===== config.mk =====
export PLATFORM = asap7
export DESIGN_NAME = read_stage_bypass
export DESIGN_NICKNAME = d
export VERILOG_FILES = /design/src/rtl/read_stage_bypass.sv
export SDC_FILE = /design/constraint.sdc
export NUM_CORES = 2
export LEC_CHECK = 0
export ABC_AREA = 1
export BUFFER_PORTS_ARGS = -buffer_cell BUFx2_ASAP7_75t_R
export CAP_MARGIN = 20
export CORE_AREA = 1 1 47 47.2
export CORNER = BC
export CTS_BUF_LIST = BUFx4_ASAP7_75t_R BUFx8_ASAP7_75t_R
export DETAILED_ROUTE_END_ITERATION = 12
export DIE_AREA = 0 0 48 48.2
export PLACE_DENSITY = 0.6
export SETUP_SLACK_MARGIN = 50.0
export SLEW_MARGIN = 20
export SYNTH_ARGS = -nofsm -noshare
export SYNTH_HDL_FRONTEND = slang
export SYNTH_SLANG_ARGS = --single-unit

===== constraint.sdc =====
# times in ps, capacitances in fF
create_clock -name clock -period 550 [get_ports clock]
set_input_delay 110 -clock clock [delete_from_list [all_inputs] [get_ports clock]]
set_output_delay 110 -clock clock [all_outputs]
set_load 2 [all_outputs]

===== src/rtl/read_stage_bypass.sv =====
// Operand-read stage: resolves register operands through bypass channels and
// issues memory loads with a wait-state handshake, bounded timeout and CX mode.
//
// state | meaning
// IDLE  | accepting; ALU ops and zero-wait loads complete here
// WAIT  | load requested, waiting for data or timeout
// HOLD  | load result (data or fault) buffered, waiting for downstream
module read_stage_bypass #(
    parameter int DATA_WIDTH = 32,
    parameter int REG_COUNT  = 32,
    parameter int FWD_PORTS  = 2,
    parameter int MAX_WAIT   = 15,
    parameter int ZERO_REG   = 1,
    localparam int RW        = $clog2(REG_COUNT)
) (
    input  logic                            clock,
    input  logic                            reset_n,
    input  logic [REG_COUNT*DATA_WIDTH-1:0] registers,
    input  logic                            in_valid,
    output logic                            in_hold,
    input  logic [DATA_WIDTH-1:0]           in_pc,
    input  logic [RW-1:0]                   in_left_reg,
    input  logic [RW-1:0]                   in_right_reg,
    input  logic [RW-1:0]                   in_addr_reg,
    input  logic [RW-1:0]                   in_dest_reg,
    input  logic                            in_is_reading_memory,
    input  logic                            in_is_writing_memory,
    input  logic [DATA_WIDTH-1:0]           in_adjust,
    input  logic [FWD_PORTS-1:0]            fwd_valid,
    input  logic [FWD_PORTS*RW-1:0]         fwd_reg,
    input  logic [FWD_PORTS*DATA_WIDTH-1:0] fwd_value,
    output logic                            mem_address_enable,
    output logic [DATA_WIDTH-1:0]           mem_address,
    input  logic                            mem_data_valid,
    input  logic [DATA_WIDTH-1:0]           mem_data,
    output logic                            out_valid,
    input  logic                            out_hold,
    output logic [DATA_WIDTH-1:0]           out_pc,
    output logic [DATA_WIDTH-1:0]           out_left_value,
    output logic [DATA_WIDTH-1:0]           out_right_value,
    output logic [DATA_WIDTH-1:0]           out_adjust,
    output logic [RW-1:0]                   out_dest_reg,
    output logic                            out_is_writing_memory,
    output logic                            out_fault
);

    localparam int CW = (MAX_WAIT > 0) ? $clog2(MAX_WAIT + 1) : 1;

    typedef enum logic [1:0] {S_IDLE, S_WAIT, S_HOLD} state_t;

    state_t                state_q, state_d;
    logic [CW-1:0]         cnt_q, cnt_d;
    logic [DATA_WIDTH-1:0] addr_q, addr_d;
    logic [DATA_WIDTH-1:0] buf_q, buf_d;
    logic                  fault_pend_q, fault_pend_d;

    logic                  out_valid_q, out_fault_q, out_wr_q;
    logic [DATA_WIDTH-1:0] out_pc_q, out_left_q, out_right_q, out_adjust_q;
    logic [RW-1:0]         out_dest_q;

    logic [DATA_WIDTH-1:0] left_res, right_res, addr_res, addr_calc;
    logic [DATA_WIDTH-1:0] load_data;
    logic                  load_fault, complete, mem_en, timeout;
    logic [DATA_WIDTH-1:0] mem_addr;

    // Lowest-numbered matching channel wins; register 0 is never bypassed.
    function automatic logic [DATA_WIDTH-1:0] resolve(
        input logic [RW-1:0]                   r,
        input logic [REG_COUNT*DATA_WIDTH-1:0] rf,
        input logic [FWD_PORTS-1:0]            fv,
        input logic [FWD_PORTS*RW-1:0]         fr,
        input logic [FWD_PORTS*DATA_WIDTH-1:0] fd
    );
        logic [DATA_WIDTH-1:0] v;
        v = rf[int'(r)*DATA_WIDTH +: DATA_WIDTH];
        for (int j = FWD_PORTS - 1; j >= 0; j--) begin
            if (fv[j] && (fr[j*RW +: RW] == r)) v = fd[j*DATA_WIDTH +: DATA_WIDTH];
        end
        if ((ZERO_REG != 0) && (r == '0)) v = '0;
        return v;
    endfunction

    always_comb begin
        left_res  = resolve(in_left_reg,  registers, fwd_valid, fwd_reg, fwd_value);
        right_res = resolve(in_right_reg, registers, fwd_valid, fwd_reg, fwd_value);
        addr_res  = resolve(in_addr_reg,  registers, fwd_valid, fwd_reg, fwd_value);
        addr_calc = addr_res + in_adjust;
        timeout   = (MAX_WAIT != 0) && (cnt_q == CW'(MAX_WAIT));
    end

    always_comb begin
        state_d      = state_q;
        cnt_d        = cnt_q;
        addr_d       = addr_q;
        buf_d        = buf_q;
        fault_pend_d = fault_pend_q;
        complete     = 1'b0;
        load_data    = '0;
        load_fault   = 1'b0;
        mem_en       = 1'b0;
        mem_addr     = addr_q;
        case (state_q)
            S_IDLE: begin
                if (in_valid && in_is_reading_memory) begin
                    mem_en   = 1'b1;
                    mem_addr = addr_calc;
                    addr_d   = addr_calc;
                    if (mem_data_valid) begin
                        if (!out_hold) begin
                            complete  = 1'b1;
                            load_data = mem_data;
                        end else begin
                            state_d      = S_HOLD;
                            buf_d        = mem_data;
                            fault_pend_d = 1'b0;
                        end
                    end else begin
                        state_d = S_WAIT;
                        cnt_d   = CW'(1);
                    end
                end else if (in_valid && !out_hold) begin
                    complete = 1'b1;
                end
            end
            S_WAIT: begin
                mem_en = 1'b1;
                cnt_d  = cnt_q + CW'(1);
                if (mem_data_valid) begin
                    if (!out_hold) begin
                        complete  = 1'b1;
                        load_data = mem_data;
                        state_d   = S_IDLE;
                    end else begin
                        state_d      = S_HOLD;
                        buf_d        = mem_data;
                        fault_pend_d = 1'b0;
                    end
                end else if (timeout) begin
                    if (!out_hold) begin
                        complete   = 1'b1;
                        load_fault = 1'b1;
                        state_d    = S_IDLE;
                    end else begin
                        state_d      = S_HOLD;
                        fault_pend_d = 1'b1;
                    end
                end
            end
            S_HOLD: begin
                if (!out_hold) begin
                    complete   = 1'b1;
                    load_data  = buf_q;
                    load_fault = fault_pend_q;
                    state_d    = S_IDLE;
                end
            end
            default: state_d = S_IDLE;
        endcase
    end

    always_ff @(posedge clock or negedge reset_n) begin
        if (!reset_n) begin
            state_q      <= S_IDLE;
            cnt_q        <= '0;
            addr_q       <= '0;
            buf_q        <= '0;
            fault_pend_q <= 1'b0;
        end else begin
            state_q      <= state_d;
            cnt_q        <= cnt_d;
            addr_q       <= addr_d;
            buf_q        <= buf_d;
            fault_pend_q <= fault_pend_d;
        end
    end

    // Operands are sampled at completion so bypasses arriving late are honoured.
    always_ff @(posedge clock or negedge reset_n) begin
        if (!reset_n) begin
            out_valid_q  <= 1'b0;
            out_fault_q  <= 1'b0;
            out_wr_q     <= 1'b0;
            out_pc_q     <= '0;
            out_left_q   <= '0;
            out_right_q  <= '0;
            out_adjust_q <= '0;
            out_dest_q   <= '0;
        end else if (!out_hold) begin
            out_valid_q <= complete;
            if (complete) begin
                out_pc_q   <= in_pc;
                out_left_q <= left_res;
                out_dest_q <= in_dest_reg;
                out_wr_q   <= in_is_writing_memory;
                if (in_is_reading_memory) begin
                    out_right_q  <= load_fault ? '0 : load_data;
                    out_adjust_q <= in_is_writing_memory ? right_res : in_adjust;
                    out_fault_q  <= load_fault;
                end else begin
                    out_right_q  <= right_res;
                    out_adjust_q <= in_adjust;
                    out_fault_q  <= 1'b0;
                end
            end
        end
    end

    assign in_hold               = in_valid && !complete;
    assign mem_address_enable    = mem_en;
    assign mem_address           = mem_addr;
    assign out_valid             = out_valid_q;
    assign out_fault             = out_fault_q;
    assign out_is_writing_memory = out_wr_q;
    assign out_pc                = out_pc_q;
    assign out_left_value        = out_left_q;
    assign out_right_value       = out_right_q;
    assign out_adjust            = out_adjust_q;
    assign out_dest_reg          = out_dest_q;

endmodule


# Word level (Yosys, flattened, before mapping)
# Index checks and enable logic that the tools add are counted.
dict set report word_totals {
  reg_bits 207
  in_bits 1223
  out_inout_bits 170
  wordCells 108
}
dict set report classes {
  add_sub_neg 2
  eq_ne 16
  shifts 3
  n_mux 52
  bitwise 1
  n_reduce_logical 21
}
# op n
set op_table {}
lappend op_table {{$shiftx 1024x11->32} 3}
lappend op_table {{$mux 32} 20}
lappend op_table {{$pmux 32 s3} 1}
lappend op_table {{$pmux 32 s2} 1}
lappend op_table {{$add 32x32->32} 1}
lappend op_table {{$eq 5x5->1} 6}
lappend op_table {{$logic_not 5->1} 3}
lappend op_table {{$mux 1} 15}
lappend op_table {{$mux 2} 7}
lappend op_table {{$logic_and 1x1->1} 9}
lappend op_table {{$ne 3x3->1 const B} 3}
lappend op_table {{$mux 4} 2}
lappend op_table {{$ne 2x2->1 const B} 4}
lappend op_table {{$pmux 4 s2} 1}
lappend op_table {{$pmux 1 s2} 3}
lappend op_table {{$pmux 2 s3} 1}
lappend op_table {{$reduce_and 5->1} 1}
lappend op_table {{$add 4x1->4 const B} 1}
lappend op_table {{$eq 4x4->1 const B} 1}
lappend op_table {{$reduce_and 2->1} 2}
lappend op_table {{$reduce_and 4->1} 1}
lappend op_table {{$pmux 1 s3} 1}
lappend op_table {{$reduce_and 3->1} 1}
lappend op_table {{$eq 2x1->1 const B} 1}
lappend op_table {{5 further kinds} 6}

# Depth between registers and ports, before layout
dict set report logic_depth {
  ltp_word 8
  depth_mapped 22
  mapped_depth_nobuf 19
}

# Worst setup path after synthesis
# Ideal clock, no wire load.
dict set report synth_timing {
  path_kind {input to output}
  startpoint {input port in_addr_reg[1]}
  endpoint {output port mem_address[16]}
  t_arrival_ps 417.3
  required_time_ps 440.0
  slack_ps 22.7
  stages 20
  path_buffers 4
  cell_sequence {BUFx4f -> BUFx12f -> BUFx3 -> BUFx6f -> AOI21x1 -> OAI21x1 -> AOI21x1 -> OAI21x1 -> INVx1 -> OAI21x1 -> AOI21x1 -> NAND2x1 -> FAx1 -> INVx1 -> NOR2x1 -> AOI21x1 -> OAI21x1 -> AO21x1 -> XOR2x2 -> AO21x1}
}
dict set report synth_between {
  elab_chain_len 8
  elab_cells_between_ends 12
  cone_classes {1 x add/sub; 2 x eq/ne; 1 x shift; 5 x mux; 3 x reduce/logical}
}
# item line_no
set synth_rtl {}
lappend synth_rtl {{start: declaration} 24} ;# input logic [RW-1:0] in_addr_reg,
lappend synth_rtl {{parallel branches: the longest is 4 deep, another holds $shiftx 1024x11->32} -}
lappend synth_rtl {{$mux 32 *} 79} ;# if ((ZERO_REG != 0) && (r == '0)) v = '0;
lappend synth_rtl {{$add 32x32->32 *} 87} ;# addr_calc = addr_res + in_adjust;
lappend synth_rtl {{$mux 32 * (2 in series)} -}
lappend synth_rtl {{end: declaration} 33} ;# output logic [DATA_WIDTH-1:0] mem_address,
# Mark *: on every way between the ends.

# Worst setup path after layout
dict set report layout_timing {
  startpoint {input port in_addr_reg[0]}
  endpoint {output port mem_address[24]}
}
# Same word-level chain as after synthesis.

==> results list <==
- The total overflow left after global routing is 0.
- In this run, CTS created clock tree buffers numbering 22.
- Crit. End Element: primary output
- Half-perimeter wire length of the detailed placement result: 33.8 mm
* Number of failing setup endpoints in the final timing report: 28
* Required arrival time at the worst endpoint: 440 ps
- Mapped cell area: 807 um^2
- Area overhead of the layout relative to synthesis: 18.9%
* Total count of max-transition violations in the final report: 0
* M2 Routed Length: 12.3 mm
* Clock Pin Slew Worst Setup and Hold Paths: 14 ps
* DIE HEIGHT: 48.2 um
* Routed Antenna Nets: 0
* Area of the die: 2310 um^2
- Status: finished with violations
- Of all flip-flops after synthesis, the portion carrying an async set or reset was 100%.
* Total via count in the routed design: 89147
- After floorplanning, the core was divided into 170 placement rows.
* Final worst setup slack: -47.7 ps
- The number of placed instances, taps included, is 9736.
- After routing the design area is 960 um^2.
- STA puts the critical path data arrival time at 488 ps.
- In this run the tool buffered the top-level ports with 1392 buffer cells.
- Based on the critical path, the design can be clocked at up to 1670 MHz.
- Fill cells in the final layout number 11658.
* Count of TritonRoute iterations in the first routing pass: 5
* Most common cell after layout, fill and taps aside: BUFx2_ASAP7_75t_R
- Endpoints failing hold: 0
* Classification of the worst setup path: in2out
* TritonCTS sink count: 207
* DR WL M3: 18.0 mm
* Maximum net fanout on the critical path: 19
* Flip-flop and latch area: 78.5 um^2
- Final Skew: 3.84 ps
- Synthesis produced 7871 cells.
- Setup repair after global routing could not meet its margin everywhere.
- CTS tree: done
- Power per cell area: 5940 nW/um^2
- Multi-input gate area in the final layout: 638 um^2
- Detailed routing placed a total of 8.14 mm of wire on M4.
- In the post-synthesis netlist, the biggest area contributors are AO21x1_ASAP7_75t_R 14%, OA21x2_ASAP7_75t_R 14%, OAI21x1_ASAP7_75t_R 13%.
- Violations in the final reports: negative setup slack
* CTS Root Cell: BUFx8_ASAP7_75t_R
* Top Layer Used: M7
* Worst setup SP type: input pin
- At the pin with the least slew margin, the transition time is 251 ps.
* Maximum clock insertion buffer count: 3
- Path class of the lowest-slack min-delay path: reg2reg
- DR DRC count: 0
- After layout, the worst path uses 109% of the clock period.
* Commonest non-fill, non-tap cells in the layout: 1360 x BUFx2_ASAP7_75t_R, 1309 x AO21x1_ASAP7_75t_R, 1107 x OA21x2_ASAP7_75t_R, 867 x OAI21x1_ASAP7_75t_R, 816 x AOI21x1_ASAP7_75t_R
* Ant. Diodes: 0
- Final Power: 0.00570 W
- Total routing usage reported by global routing: 20.5%
- The first global-routing pass estimated 55.4 mm of wire.
- Standard cell area after detailed placement: 935 um^2
- Counting I/O delays and the setup requirement, the final critical path takes 598 ps.
- Synthesis inferred 207 register bits.
* Final hold slack: 39.7 ps
* Number of global-route vias before repair: 75515
* Nets@finish: 10633
- Non-filler cells, final: 9851
- Yosys warning count: 1
* Post-synth top area share: 14.2%
- Slowest Stage Delay on Critical Path: 28 ps
- Leakage power figure: 562 nW
- DRT Wirelength: 41.6 mm
- Sequential elements use 9.72% of the synthesized area.
- Cells with a size suffix above 1 make up 39.9% of the layout.
- Cells along the critical path: BUFx16f, BUFx12f, BUFx12f, XNOR2x2, AND3x1, AND2x2, BUFx6f, BUFx6f, AO21x1, OAI21x1, BUFx3, NOR2x1, BUFx3, NOR2x1, NOR2x1, AOI21x1, OAI21x1, AOI21x1, NAND2x1, XOR2x2, OAI21x1, BUFx2
- In this run the number of H-tree levels came out at 1.
* Placeable Area: 2110 um^2
- Entering global routing, the biggest net connects 91 pins.
* Initial core utilization: 38.3%
- Dividing the detail-routed via count by the number of cells gives 9.05.
- Count of boundary I/O pins: 1393
* Number of DRC markers in iteration 0: 1726
- Cell type with the highest aggregate area in the netlist: AO21x1_ASAP7_75t_R
* Detailed-route wire length per cell: 4.22 um
- Relative slew slack: 21.5%
* X dimension of the die: 48 um
- For the final routed database, the setup TNS stands at -1084 ps.
- VDD sags by at most 3260 uV.
- Library cell contributing the largest single delay on the critical path: AO21x1_ASAP7_75t_R
* Count of max-cap constraint violations: 0
- For this run, the leading register cell type out of synthesis is DFFASRHQNx1_ASAP7_75t_R.
* Mean Syn Cell Area: 0.103 um^2
- Netlist cell types: 42
- Clock latency at the later pin of the worst-skew pair: 66 ps
- Global placer's final weighted congestion: 0.670
==> synthesized netlist by cell type, types with 2 or more instances <==
master	instances
AND2x2_ASAP7_75t_R	271
AND3x1_ASAP7_75t_R	123
AND5x1_ASAP7_75t_R	2
AO21x1_ASAP7_75t_R	1311
AO221x1_ASAP7_75t_R	34
AO22x1_ASAP7_75t_R	23
AO32x1_ASAP7_75t_R	120
AOI211x1_ASAP7_75t_R	16
AOI21x1_ASAP7_75t_R	816
AOI221x1_ASAP7_75t_R	4
AOI22x1_ASAP7_75t_R	56
BUFx12f_ASAP7_75t_R	7
BUFx2_ASAP7_75t_R	573
BUFx3_ASAP7_75t_R	116
BUFx4_ASAP7_75t_R	8
BUFx4f_ASAP7_75t_R	28
BUFx5_ASAP7_75t_R	10
BUFx6f_ASAP7_75t_R	33
DFFASRHQNx1_ASAP7_75t_R	207
INVx1_ASAP7_75t_R	648
INVx2_ASAP7_75t_R	9
NAND2x1_ASAP7_75t_R	802
NAND2x2_ASAP7_75t_R	10
NAND3x1_ASAP7_75t_R	10
NOR2x1_ASAP7_75t_R	395
NOR2x2_ASAP7_75t_R	13
NOR3x1_ASAP7_75t_R	13
OA211x2_ASAP7_75t_R	51
OA21x2_ASAP7_75t_R	1107
OAI21x1_ASAP7_75t_R	867
OAI22x1_ASAP7_75t_R	25
OR2x2_ASAP7_75t_R	14
OR3x1_ASAP7_75t_R	41
XNOR2x2_ASAP7_75t_R	23
XOR2x2_ASAP7_75t_R	78
==> worst paths after layout <==
kind	from	to	slack, ps	cells after the start
min	out_left_value[30]	out_left_value[30]	40	1
min reg2reg	out_left_value[30]	out_left_value[30]	40	1
max in group asynchronous	reset_n	out_adjust[14]	379	2
max reg2reg	state_q[0]	out_right_value[22]	150	10
min in group asynchronous	reset_n	out_pc[21]	53	1
max	in_addr_reg[0]	mem_address[24]	-48	22
==> per-stage QoR <==
stage	worst slack (ps)	util, %
finish	-47.7	45.5
global route	-50.5	45.5
CTS	-33.3	45.4
detailed placement	-52.0	44.3
global placement	-53.2	44.3
floorplan	39.0	-
==> layout make-up <==
| cell class | count | area share (%) |
|---|---|---|
| Multi-Input combinational cell | 6230 | 66.5 |
| Tap cell | 426 | 1.29 |
| Timing Repair Buffer | 2080 | 19.4 |
| Inverter | 658 | 3.10 |
| Sequential cell | 207 | 8.18 |
| Timing Repair inverter | 3 | 0.0684 |
| Clock inverter | 12 | 0.109 |
| Tie cell | 207 | 0.943 |
| Clock buffer | 28 | 0.480 |
==> power breakdown <==
part / switching (W) / leakage [nW] / internal, W
logic: 0.00223 / 533 / 0.00188
registers: 0.000156 / 24.1 / 0.000977
clock network: 0.000226 / 4.50 / 0.000223
total: 0.00262 / 562 / 0.00308
==> metal layers <==
layer  vias to the layer above  global-route usage, %
M1                       30178                      -
M2                       48147                   41.7
M5                          83                   8.31
M4                        1496                   12.8
M7                           -                  0.369
M3                        9221                   37.9
M6                          22                  0.672
==> worst max-delay path, delay by kind of cell <==
| family | cells | cell delay, ps |
|---|---|---|
| AOI/OAI and AO/OA | 6 | 97 |
| and+or+nand+nor | 6 | 65 |
| xor gates and xnor gates | 2 | 51 |
| buffers and inverters | 8 | 130 |
==> logic make-up after synthesis <==
kind of cell	after synthesis	share of synthesized area [%]
other	1	0.00542
buffers and inverters	1433	11.5
DFF	207	9.72
xor gates and xnor gates	101	2.01
AOI/OAI and AO/OA	4430	57.9
adders and majority gates	1	0.0253
and+or+nand+nor	1698	18.8
==> what timing repair did <==
item | 4_1_cts | 5_1_grt
hold endpoints to repair | 0 | 0
setup buffers | 53 | 10
pin swaps | 125 | 54
hold buffers | 0 | 0
gates cloned | 11 | 0
resized for setup | 167 | 25
endpoints found under the setup margin | 31 | 31
Power figures use the tool's default switching activity.
